`src/rtl/roteamento_pkg.sv`:
```
// Shared widths and FSM state type for the channel scan router.
package roteamento_pkg;

  localparam int unsigned BITS     = 4;
  localparam int unsigned SEL_BITS = 2;

  typedef enum logic [1:0] {
    StIdle,
    StLoad,
    StPresent,
    StDone
  } state_t;

endpackage

```
`src/rtl/banco_canais.sv`:
```
// Channel register bank with combinational read mux; optional written flags
// under SKIP_EMPTY_EN.
module banco_canais #(
  parameter int unsigned BITS     = 4,
  parameter int unsigned SEL_BITS = 2
) (
  input  logic                      i_clk,
  input  logic                      i_reset,
  input  logic                      i_wr_en,
  input  logic [SEL_BITS-1:0]       i_wr_addr,
  input  logic [BITS-1:0]           i_wr_data,
  input  logic [SEL_BITS-1:0]       i_rd_addr,
  output logic [BITS-1:0]           o_rd_data
`ifdef SKIP_EMPTY_EN
  ,
  output logic [(1<<SEL_BITS)-1:0]  o_written
`endif
);

  localparam int unsigned NumCh = 1 << SEL_BITS;

  logic [BITS-1:0] r_mem [NumCh];

  always_ff @(posedge i_clk or posedge i_reset) begin
    if (i_reset) begin
      for (int i = 0; i < NumCh; i++) r_mem[i] <= '0;
    end else if (i_wr_en) begin
      r_mem[i_wr_addr] <= i_wr_data;
    end
  end

  // Reads see the pre-write value, so a same-cycle write and load capture old data.
  assign o_rd_data = r_mem[i_rd_addr];

`ifdef SKIP_EMPTY_EN
  logic [NumCh-1:0] r_written;

  always_ff @(posedge i_clk or posedge i_reset) begin
    if (i_reset) begin
      r_written <= '0;
    end else if (i_wr_en) begin
      r_written[i_wr_addr] <= 1'b1;
    end
  end

  assign o_written = r_written;
`endif

endmodule

```
`src/rtl/varredura_roteamento.sv`:
```
// Scans the channel bank and presents each word on a valid/ready output.
// Define SKIP_EMPTY_EN to present only channels that have been written.
module varredura_roteamento
  import roteamento_pkg::*;
#(
  parameter int unsigned BITS     = roteamento_pkg::BITS,
  parameter int unsigned SEL_BITS = roteamento_pkg::SEL_BITS
) (
  input  logic                clk,
  input  logic                reset,
  input  logic                wr_en,
  input  logic [SEL_BITS-1:0] wr_addr,
  input  logic [BITS-1:0]     wr_data,
  input  logic                start,
  input  logic                continuo,
  input  logic                stop,
  output logic [SEL_BITS-1:0] SEL,
  output logic [BITS-1:0]     Saida,
  output logic                saida_valid,
  input  logic                saida_ready,
  output logic                busy,
  output logic                done
);

  localparam int unsigned NumCh = 1 << SEL_BITS;

  state_t              r_state;
  logic [SEL_BITS-1:0] r_sel;
  logic [BITS-1:0]     r_saida;
  logic                r_valid;
  logic                r_busy;
  logic                r_done;
  logic                r_cont;
  logic                r_stop_req;

  logic [BITS-1:0]     w_rd_data;
  logic [SEL_BITS-1:0] w_first;
  logic [SEL_BITS-1:0] w_next;
  logic                w_is_last;
  logic                w_xfer;
  logic                w_stop;

`ifdef SKIP_EMPTY_EN
  logic [NumCh-1:0]    w_written;
  logic                w_any;
`endif

  banco_canais #(
    .BITS     (BITS),
    .SEL_BITS (SEL_BITS)
  ) u_banco (
    .i_clk     (clk),
    .i_reset   (reset),
    .i_wr_en   (wr_en),
    .i_wr_addr (wr_addr),
    .i_wr_data (wr_data),
    .i_rd_addr (r_sel),
    .o_rd_data (w_rd_data)
`ifdef SKIP_EMPTY_EN
    ,
    .o_written (w_written)
`endif
  );

`ifdef SKIP_EMPTY_EN
  // Downward scan leaves the lowest written channel in w_first and the
  // closest written channel above r_sel in w_next.
  always_comb begin
    w_any     = |w_written;
    w_first   = '0;
    w_next    = r_sel;
    w_is_last = 1'b1;
    for (int i = NumCh - 1; i >= 0; i--) begin
      if (w_written[i]) begin
        w_first = SEL_BITS'(i);
        if (SEL_BITS'(i) > r_sel) begin
          w_next    = SEL_BITS'(i);
          w_is_last = 1'b0;
        end
      end
    end
  end
`else
  always_comb begin
    w_first   = '0;
    w_next    = r_sel + 1'b1;
    w_is_last = (r_sel == SEL_BITS'(NumCh - 1));
  end
`endif

  assign w_xfer = (r_state == StPresent) && r_valid && saida_ready;
  // A stop arriving on the transfer cycle itself still ends the scan there.
  assign w_stop = r_stop_req || (stop && r_cont);

  always_ff @(posedge clk or posedge reset) begin
    if (reset) begin
      r_state    <= StIdle;
      r_sel      <= '0;
      r_saida    <= '0;
      r_valid    <= 1'b0;
      r_busy     <= 1'b0;
      r_done     <= 1'b0;
      r_cont     <= 1'b0;
      r_stop_req <= 1'b0;
    end else begin
      case (r_state)
        StIdle: begin
          r_done     <= 1'b0;
          r_stop_req <= 1'b0;
          if (start) begin
            r_cont <= continuo;
            r_busy <= 1'b1;
`ifdef SKIP_EMPTY_EN
            if (!w_any) begin
              r_state <= StDone;
              r_done  <= 1'b1;
            end else begin
              r_sel   <= w_first;
              r_state <= StLoad;
            end
`else
            r_sel   <= w_first;
            r_state <= StLoad;
`endif
          end
        end
        StLoad: begin
          r_saida <= w_rd_data;
          r_valid <= 1'b1;
          r_state <= StPresent;
          if (stop && r_cont) r_stop_req <= 1'b1;
        end
        StPresent: begin
          if (w_xfer) begin
            r_valid <= 1'b0;
            if (w_stop || (w_is_last && !r_cont)) begin
              r_state <= StDone;
              r_done  <= 1'b1;
            end else begin
              r_sel   <= w_is_last ? w_first : w_next;
              r_state <= StLoad;
            end
          end else if (stop && r_cont) begin
            r_stop_req <= 1'b1;
          end
        end
        StDone: begin
          r_done     <= 1'b0;
          r_busy     <= 1'b0;
          r_stop_req <= 1'b0;
          r_state    <= StIdle;
        end
        default: r_state <= StIdle;
      endcase
    end
  end

  assign SEL         = r_sel;
  assign Saida       = r_saida;
  assign saida_valid = r_valid;
  assign busy        = r_busy;
  assign done        = r_done;

endmodule

```
`config.mk`:
```
export PLATFORM = asap7
export DESIGN_NAME = varredura_roteamento
export DESIGN_NICKNAME = d
export VERILOG_FILES = /design/src/rtl/roteamento_pkg.sv /design/src/rtl/banco_canais.sv /design/src/rtl/varredura_roteamento.sv
export SDC_FILE = /design/constraint.sdc
export NUM_CORES = 1
export LEC_CHECK = 0
export BUFFER_PORTS_ARGS = -buffer_cell BUFx4_ASAP7_75t_R
export CELL_PAD_IN_SITES_DETAIL_PLACEMENT = 1
export CELL_PAD_IN_SITES_GLOBAL_PLACEMENT = 1
export CORE_UTILIZATION = 45
export CORNER = BC
export CTS_CLUSTER_SIZE = 12
export DETAILED_ROUTE_END_ITERATION = 6
export PLACE_DENSITY_LB_ADDON = 0.05
export SYNTH_ARGS = -nofsm -noshare
export SYNTH_HDL_FRONTEND = slang
export SYNTH_HIERARCHICAL = 1
export SYNTH_MINIMUM_KEEP_SIZE = 0
export SYNTH_SLANG_ARGS = --single-unit
```
`constraint.sdc`:
```
# times in ps, capacitances in fF
create_clock -name clk -period 230 [get_ports clk]
set_input_delay 34.5 -clock clk [delete_from_list [all_inputs] [get_ports clk]]
set_output_delay 34.5 -clock clk [all_outputs]
set_load 5 [all_outputs]
```
# Word level (Yosys, flattened, before mapping)
# Index checks and enable logic that the tools add are counted.
dict set report totals {
  reg_bits 29
  input_bits 13
  out_inout_bits 9
  elab_cells 72
}
dict set report op_classes {
  addsub 1
  n_lt_le_gt_ge 3
  n_eq_ne 9
  muxes 25
  n_bitwise 2
  n_reduce_logical 20
}
# cell count
set ops {}
lappend ops {{$bwmux W16} 1}
lappend ops {{$mux W2} 7}
lappend ops {{$mux W4} 3}
lappend ops {{$bmux W4 S2} 1}
lappend ops {{$demux W4 S2} 1}
lappend ops {{$ne A2 B2 Y1 const B} 4}
lappend ops {{$pmux W2 S4} 1}
lappend ops {{$reduce_and A2 Y1} 4}
lappend ops {{$reduce_bool A2 Y1} 4}
lappend ops {{$eq A2 B2 Y1 const B} 3}
lappend ops {{$ge A3 B3 Y1 const B} 2}
lappend ops {{$mux W1} 6}
lappend ops {{$not A2 Y3} 2}
lappend ops {{$pmux W1 S2} 3}
lappend ops {{$logic_and A1 B1 Y1} 5}
lappend ops {{$pmux W2 S2} 1}
lappend ops {{$reduce_and A4 Y1} 1}
lappend ops {{$lt A3 B1 Y1 const B} 1}
lappend ops {{$pmux W1 S3} 1}
lappend ops {{$reduce_and A3 Y1} 1}
lappend ops {{$add A2 B1 Y2 const B} 1}
lappend ops {{$eq A2 B1 Y1 const B} 1}
lappend ops {{$logic_not A2 Y1} 1}
lappend ops {{$logic_or A1 B1 Y1} 2}
lappend ops {{other kinds (3)} 3}

# Longest topological paths before layout
# Gate-level depths: netlist (run 1).
dict set report depth {
  depth_word 6
  depth_mapped 8
  depth_no_buf 6
}

# Hierarchy
# The synthesis (run 1) kept the hierarchy.
# mod instances cells_each area_each_um2
set by_module_without_submodules {}
lappend by_module_without_submodules {banco_canais 1 96 13.443}
lappend by_module_without_submodules {varredura_roteamento 1 67 9.710}

# Least setup slack after synthesis (run 1)
# OpenSTA, ideal clock, no wires.
dict set report synth_path {
  kind {flip-flop to flip-flop}
  from {register r_sel[1], in the netlist SEL[1]}
  to {register r_saida[3], in the netlist Saida[3]}
  t_arrival_ps 179.0
  required_time_ps 215.2
  slack_ps 36.2
  stages_incl_launch_ff 9
  n_path_buf 2
  synth_period_minus_slack_ps 193.8
  cell_sequence {DFFASRHQNx1 > INVx1 > BUFx6f > BUFx12f > NAND2x1 > OA21x2 > AO21x2 > AND3x1 > AO21x1}
}
dict set report synth_via {
  elab_chain_len 4
}
# element line_no
set synth_rtl {}
lappend synth_rtl {{from (decl)} varredura_roteamento.sv:28} ;# logic [SEL_BITS-1:0] r_sel;
lappend synth_rtl {{from (signal assigned)} varredura_roteamento.sv:122} ;# r_sel <= w_first;
lappend synth_rtl {{from (signal assigned)} varredura_roteamento.sv:140} ;# r_sel <= w_is_last ? w_first : w_next;
lappend synth_rtl {{$not A2 Y3 (implied by the code)} banco_canais.sv:33} ;# assign o_rd_data = r_mem[i_rd_addr];
lappend synth_rtl {{$bmux W4 S2} banco_canais.sv:33}
lappend synth_rtl {{$mux W4 (implied by the code) (2 in series)} banco_canais.sv:33}
lappend synth_rtl {{via w_rd_data[3]} varredura_roteamento.sv:36} ;# logic [BITS-1:0] w_rd_data;
lappend synth_rtl {{to (signal assigned)} varredura_roteamento.sv:128} ;# r_saida <= w_rd_data;
lappend synth_rtl {{to (decl)} varredura_roteamento.sv:29} ;# logic [BITS-1:0] r_saida;
# The timed path passes the listed nets, and every way through them passes these cells. The select of a mux whose other input is x is not followed.
# A chain may end at the register's enable or synchronous reset.

# Worst setup path in the final report (run 1)
dict set report layout_path {
  from {register r_sel[1], in the netlist SEL[1]}
  to {output port SEL[1]}
}
# element line_no
set layout_lines {}
lappend layout_lines {{to (decl)} varredura_roteamento.sv:17} ;# output logic [SEL_BITS-1:0] SEL,
# No word-level cell between the ends.

==> out/metrics.cfg, run 1 <==
[placement]
dp_slack_ps = 48.6
port-buffer-count = 21
globalplace.congestion = 0.529
hpwl_um = 355

[timing]
whs_ps = 19.2
fin_skew_ps = 2.37
timing_limited_maximum_frequency_mhz = 5130
drv_slew = 0
final.setup.worst_slack_ps = 35.1
worst_pin_slew_ps = 100
post-route-min-period_ps = 195
finalHoldViolCount = 0
tns_ps = 0
timing.max_slew.rel_slack = 0.687
unrepaired_setup_endpoints_after_global_routing = false
setup_viol = 0
final_min_period_over_clock_period = 0.847

[yosys]
syn-cell-area_um2 = 23.2
syn_area_per_cell_um2 = 0.142
number_of_synthesized_register_bits = 29
synth.yosys.seq_area_share = 0.475
leading_area_contributor_after_synthesis = DFFASRHQNx1_ASAP7_75t_R
number_of_cells_produced_by_synthesis = 163
synth_area_leaders = DFFASRHQNx1_ASAP7_75t_R (47%), OA21x2_ASAP7_75t_R (9.3%), NAND2x1_ASAP7_75t_R (6.4%)
synthesis.yosys.warnings = 33
area_share_of_the_leading_cell_type_in_the_synthesized_netlist = 0.475
synth.lib_cells_used.distinct = 31

[clocking]
cts_made_buffers = 5
clock_transition_at_path_regs_ps = 20
cts-root-buf = BUFx2_ASAP7_75t_R
clock_sink_count = 29
ctsLongestPathBuffers = 2
cts_resizes = 0
worstSkewPairLatency_ps = 35
tritoncts = done
cts.hold.buffers_added = 0
htree_depth = 2
cts_post_setup_buffers_inserted = 0

[run]
timing.max_cap.violations = 0

[detailed_routing]
wirelength_um = 450
first_iter_violations = 30
amount_of_wire_on_m4_after_detailed_routing_um = 34
antenna_violating_nets_post_route = 0
post_route_m2_wirelength_um = 171
firstDrtPassIters = 2
drcViolationCount = 0
detail_route.wl_per_cell_um = 1.70
detailroute.via_count = 1615
detail_route.vias_per_cell = 6.12
dr_wl_m3_um = 226

[floorplan]
core.rowCount = 26
io_pins = 22
starting_utilization_of_the_core_area = 0.463
chipWidth_um = 9.17
core_area_um2 = 50.0
floorplan.die.height_um = 9.17
die_area_um2 = 84.1

[global_routing]
m3_usage = 0.136
gr-usage-m4 = 0.0230
grt_pass1_vias = 1534
grt_pass1_wl_um = 726
groute.usage.overall = 0.0679
grt_overflow_total = 0
grt_max_degree = 18
routing_layer_with_the_top_usage_in_global_route = M2
globalRoutem2Util = 0.145

[min_path]
min-delay-path-class = primary input to flip-flop

[pwr]
power_switching_share = 0.384
vdd_drop_max_v = 0.00430
p_per_area_nw_per_um2 = 27500
p_int_mw = 0.468
seq_power_share = 0.388
power_leakage_nw = 13.1
pwr-share-comb = 0.460
power_switching_mw = 0.292
power.clock.fraction = 0.152

[outcome]
result_of_the_run = finished clean

[worst_setup_path]
cp.arrival_ps = 160
cpPeakStageDelay_ps = 57
worstSetupStartpointType = flip-flop
path_buf_inv = 3
timing.critical_path.cells = INVx1 -> BUFx3 -> BUFx4
endpoint_kind = output port
crit_path_max_fanout = 17
cell_family_contributing_the_most_delay_on_the_critical_path = buffers and inverters
type_of_the_setup_path_with_the_least_slack = flip-flop to output port
worstPathRequired_ps = 196
slowest_stage = DFFASRHQNx1_ASAP7_75t_R

[finish]
area_growth_syn_to_layout_pct = 19.3
final_cell_mix = DFFASRHQNx1_ASAP7_75t_R (29), TIEHIx1_ASAP7_75t_R (29), INVx1_ASAP7_75t_R (28)
num_antenna_cells = 0
finish.net_count = 225
layout_cell_share_with_drive_strength_beyond_1 = 0.321

## state kept, by name, indices dropped and copies added (netlist names)
name and cells:
done 1, r_cont 1, SEL 2, r_state 2
busy 1, r_stop_req 1, Saida 4, u_banco/r_mem 16
saida_valid 1
## layout make-up
class,instances,area [um2]
fill,372,22.4
sequential,29,11.0
multi-input combinational,93,9.48
timing repair buffer,22,2.23
inverter,32,1.52
tap,52,1.52
tie,29,1.27
clock buffer,7,0.612
## Yosys cell counts
cell type / n
AND4x1_ASAP7_75t_R: 4
AOI22x1_ASAP7_75t_R: 2
OA211x2_ASAP7_75t_R: 4
BUFx12f_ASAP7_75t_R: 1
INVx3_ASAP7_75t_R: 1
OR3x1_ASAP7_75t_R: 7
OA21x2_ASAP7_75t_R: 21
AND3x2_ASAP7_75t_R: 1
NAND2x2_ASAP7_75t_R: 1
AO22x1_ASAP7_75t_R: 1
NOR2x1_ASAP7_75t_R: 2
DFFASRHQNx1_ASAP7_75t_R: 29
OR4x1_ASAP7_75t_R: 4
AOI211x1_ASAP7_75t_R: 1
INVx2_ASAP7_75t_R: 2
OR3x2_ASAP7_75t_R: 1
AO21x2_ASAP7_75t_R: 5
BUFx6f_ASAP7_75t_R: 5
NAND2x1_ASAP7_75t_R: 17
AOI21x1_ASAP7_75t_R: 4
AND5x1_ASAP7_75t_R: 1
INVx5_ASAP7_75t_R: 1
OAI22x1_ASAP7_75t_R: 2
AND2x2_ASAP7_75t_R: 1
BUFx3_ASAP7_75t_R: 1
AND2x4_ASAP7_75t_R: 1
AO21x1_ASAP7_75t_R: 8
TIEHIx1_ASAP7_75t_R: 2
AND3x1_ASAP7_75t_R: 4
INVx1_ASAP7_75t_R: 28
NAND3x1_ASAP7_75t_R: 1
## cell families after synthesis
family          Yosys count  share of synthesized area
flops                    29                      0.475
buf+inv                  39                      0.112
compound gates           48                      0.224
other cells               2                    0.00378
simple gates             45                      0.186
## power by group through the flow
stage                     Combinational (mW)  Clock, mW  Sequential, mW
final                                  0.350      0.115           0.295
after global routing                   0.363      0.123           0.298
after CTS                              0.351      0.117           0.295
after detailed placement               0.351          0           0.301
after global placement                 0.345          0           0.299
after floorplan                        0.311          0           0.285
## path summary, 6_finish.rpt
| kind | start | end | slack (ps) | depth (start not counted) |
|---|---|---|---|---|
| worst max-delay path | SEL[1] | SEL[1] | 35 | 3 |
| worst min-delay path | wr_data[0] | u_banco/r_mem[0] | 19 | 2 |
| worst max register to register | r_state[1] | SEL[1] | 44 | 4 |
| min in group asynchronous | reset | Saida[1] | 19 | 2 |
| max in group asynchronous | reset | u_banco/r_mem[12] | 186 | 2 |
| worst min register to register | u_banco/r_mem[5] | u_banco/r_mem[5] | 40 | 1 |
## routing by layer
| metal | part of all wire | vias up |
|---|---|---|
| M3 | 0.50 | 92 |
| M6 | 0 | 0 |
| M2 | 0.38 | 896 |
| M7 | 0 | - |
| M4 | 0.076 | 21 |
| M1 | - | 606 |
| M5 | 0.038 | 0 |
## worst register-to-register path, stage delays in order (launching register included)
cell,delay (ps)
DFFASRHQNx1_ASAP7_75t_R,72
AND3x2_ASAP7_75t_R,36
AO21x2_ASAP7_75t_R,20
AND5x1_ASAP7_75t_R,32
OR3x2_ASAP7_75t_R,14
## stage by stage
stage	cell area, um2	std cells	utilization	power, mW
after floorplan	24.3	190	-	0.595
after global placement	27.0	257	0.540	0.644
after detailed placement	27.0	257	0.540	0.651
after CTS	27.6	264	0.552	0.764
after global routing	27.6	264	0.552	0.784
final	27.6	264	0.552	0.760
(Power assumes the default switching activity.)
==> inputs of run 2 (changes only) <==
==> constraint.sdc (replaced) <==
# times in ps, capacitances in fF
create_clock -name clk -period 195 [get_ports clk]
set_input_delay 29.25 -clock clk [delete_from_list [all_inputs] [get_ports clk]]
set_output_delay 29.25 -clock clk [all_outputs]
set_load 5 [all_outputs]
==> run 2 against run 1 <==
- hold slack lost 6.5 ps
- die area is the same
- clock-buffer cell count grew 1
- final area grew 1.8%
- sequential power grew 15%
- sequential share of layout area shrank 0.72 points
- core utilization grew 1.0 points
- setup slack lost 22 ps
- highest routed layer unchanged
- via count shrank 0.56%
==> out/metrics.cfg, run 2 (synthesis results as in run 1) <==
[clocking]
cts-root-buf = BUFx2_ASAP7_75t_R  ; unchanged
clock_sink_count = 29  ; unchanged
htree_depth = 2  ; unchanged
clock_transition_at_path_regs_ps = 21  ; was 20 ps
cts_resizes = 0  ; unchanged
cts_post_setup_buffers_inserted = 0  ; unchanged
cts.hold.buffers_added = 0  ; unchanged
tritoncts = done  ; unchanged
cts_made_buffers = 5  ; unchanged
worstSkewPairLatency_ps = 36  ; was 35 ps
ctsLongestPathBuffers = 2  ; unchanged

[timing]
post-route-min-period_ps = 182
finalHoldViolCount = 0  ; unchanged
setup_viol = 0  ; unchanged
drv_slew = 0  ; unchanged
tns_ps = 0  ; unchanged
worst_pin_slew_ps = 95.3  ; was 100 ps
final_min_period_over_clock_period = 0.931
timing.max_slew.rel_slack = 0.702  ; was 0.687
unrepaired_setup_endpoints_after_global_routing = false  ; unchanged
fin_skew_ps = 2.95  ; was 2.37 ps
timing_limited_maximum_frequency_mhz = 5510

[min_path]
hold_end = u_banco/r_mem[0]  ; unchanged
hold_path.startpoint = wr_data[0]  ; unchanged
worstHoldPathCells = 2  ; unchanged
min-delay-path-class = primary input to flip-flop  ; unchanged

[finish]
num_antenna_cells = 0  ; unchanged
final_cell_mix = DFFASRHQNx1_ASAP7_75t_R (29), TIEHIx1_ASAP7_75t_R (29), INVx1_ASAP7_75t_R (28)  ; unchanged
largest_register = u_banco/r_mem  ; unchanged
largest_register_ff_count = 16  ; unchanged
layout.area.seq_um2 = 11.0  ; unchanged
multiInputGateArea_um2 = 9.48  ; unchanged
fin_util = 0.562  ; was 0.552
filler_cell_count = 375  ; was 372
finalInstanceArea_um2 = 28.1  ; was 27.6 um2
layout_cell_share_with_drive_strength_beyond_1 = 0.330  ; was 0.321
area_growth_syn_to_layout_pct = 21.5  ; was 19.3%
finish.net_count = 227  ; was 225

[worst_setup_path]
worst-r2r-setup-slack_ps = 27  ; was 44 ps
type_of_the_setup_path_with_the_least_slack = flip-flop to output port  ; unchanged
worst_setup_path_startpoint = SEL[0]  ; was SEL[1]
worstPathRequired_ps = 166  ; was 196 ps
endpoint_kind = output port  ; unchanged
ff2ff_path_depth = 5  ; was 4
worstSetupStartpointType = flip-flop  ; unchanged
crit_path_max_fanout = 8  ; was 17
cp.arrival_ps = 152  ; was 160 ps
timing.rr.end = Saida[3]  ; was SEL[1]
r2r_start = SEL[0]  ; was r_state[1]

[outcome]
result_of_the_run = finished clean  ; unchanged

[placement]
port-buffer-count = 21  ; unchanged
placedInstanceArea_um2 = 27.2  ; was 27.0 um2
globalplace.congestion = 0.524  ; was 0.529
hpwl_um = 364  ; was 355 um

[detailed_routing]
firstDrtPassIters = 2  ; unchanged
antenna_violating_nets_post_route = 0  ; unchanged
drcViolationCount = 0  ; unchanged
detailroute.via_count = 1606  ; was 1615
detail_route.wl_per_cell_um = 1.72  ; was 1.70 um
first_iter_violations = 20  ; was 30
amount_of_wire_on_m4_after_detailed_routing_um = 30  ; was 34 um
post_route_m2_wirelength_um = 184  ; was 171 um
dr_wl_m3_um = 232  ; was 226 um
wirelength_um = 460  ; was 450 um
detail_route.vias_per_cell = 6.01  ; was 6.12

[global_routing]
grt_pass1_vias = 1555  ; was 1534
grt_pass1_wl_um = 750  ; was 726 um
groute.usage.overall = 0.0703  ; was 0.0679
grt_max_degree = 18  ; unchanged
grt_overflow_total = 0  ; unchanged

[floorplan]
chipWidth_um = 9.17  ; unchanged
core.rowCount = 26  ; unchanged
starting_utilization_of_the_core_area = 0.463  ; unchanged
die_area_um2 = 84.1  ; unchanged
core_area_um2 = 50.0  ; unchanged
io_pins = 22  ; unchanged
floorplan.die.height_um = 9.17  ; unchanged

[pwr]
power_leakage_nw = 13.6  ; was 13.1 nW
vdd_drop_max_v = 0.00565  ; was 0.00430 V
p_per_area_nw_per_um2 = 34100  ; was 27500 nW/um2

[run]
timing.max_cap.violations = 0  ; unchanged

-- run 2: changes by cell type in the layout (fill, tap and decap cells not counted), sizes merged --
cell | before | now
BUF | 29 | 32
-- run 2: layer usage --
layer,part of all wire,GRT usage,vias up
M3,0.50,0.142,79
M1,-,-,611
M5,0.028,0.0235,0
M7,0,0,-
M2,0.40,0.156,896
M4,0.065,0.0206,20
M6,0,0,0
-- run 2: cell type report --
cell class,instances,area share
multi-input combinational,93,0.337
sequential,29,0.391
clock buffer,8,0.0337
tie,29,0.0451
tap,52,0.0539
timing repair buffer,24,0.0855
inverter,32,0.0539
-- run 2: how the worst max path moves through the flow --
stage / endpoint / slack, ps / depth (start not counted)
global placement: Saida[3] / 33 / 5
detailed placement: Saida[3] / 30 / 5
CTS: SEL[0] / 11 / 2
floorplan: Saida[3] / 1 / 8
global route: SEL[0] / 6 / 2
finish: SEL[0] / 13 / 2
-- run 2: stage by stage --
step | total power [mW] | hold WS (ps) | instances | worst slack, ps
floorplan | 0.702 | 31.8 | 190 | 1.22
global placement | 0.767 | 39.6 | 259 | 32.6
detailed placement | 0.774 | 41.1 | 259 | 30.3
CTS | 0.964 | 11.7 | 267 | 11.3
global route | 0.987 | 10.1 | 267 | 6.22
finish | 0.958 | 12.7 | 267 | 13.5
-- run 2: worst max-delay path, stage by stage, from the launching register on --
cell and delay [ps]:
DFFASRHQNx1_ASAP7_75t_R 57, INVx1_ASAP7_75t_R 29, BUFx4_ASAP7_75t_R 30
-- run 2: power by group --
group | switching, mW | leakage [nW] | internal (mW)
combinational | 0.225 | 9.42 | 0.201
clock | 0.0781 | 0.750 | 0.115
sequential | 0.0479 | 3.48 | 0.292
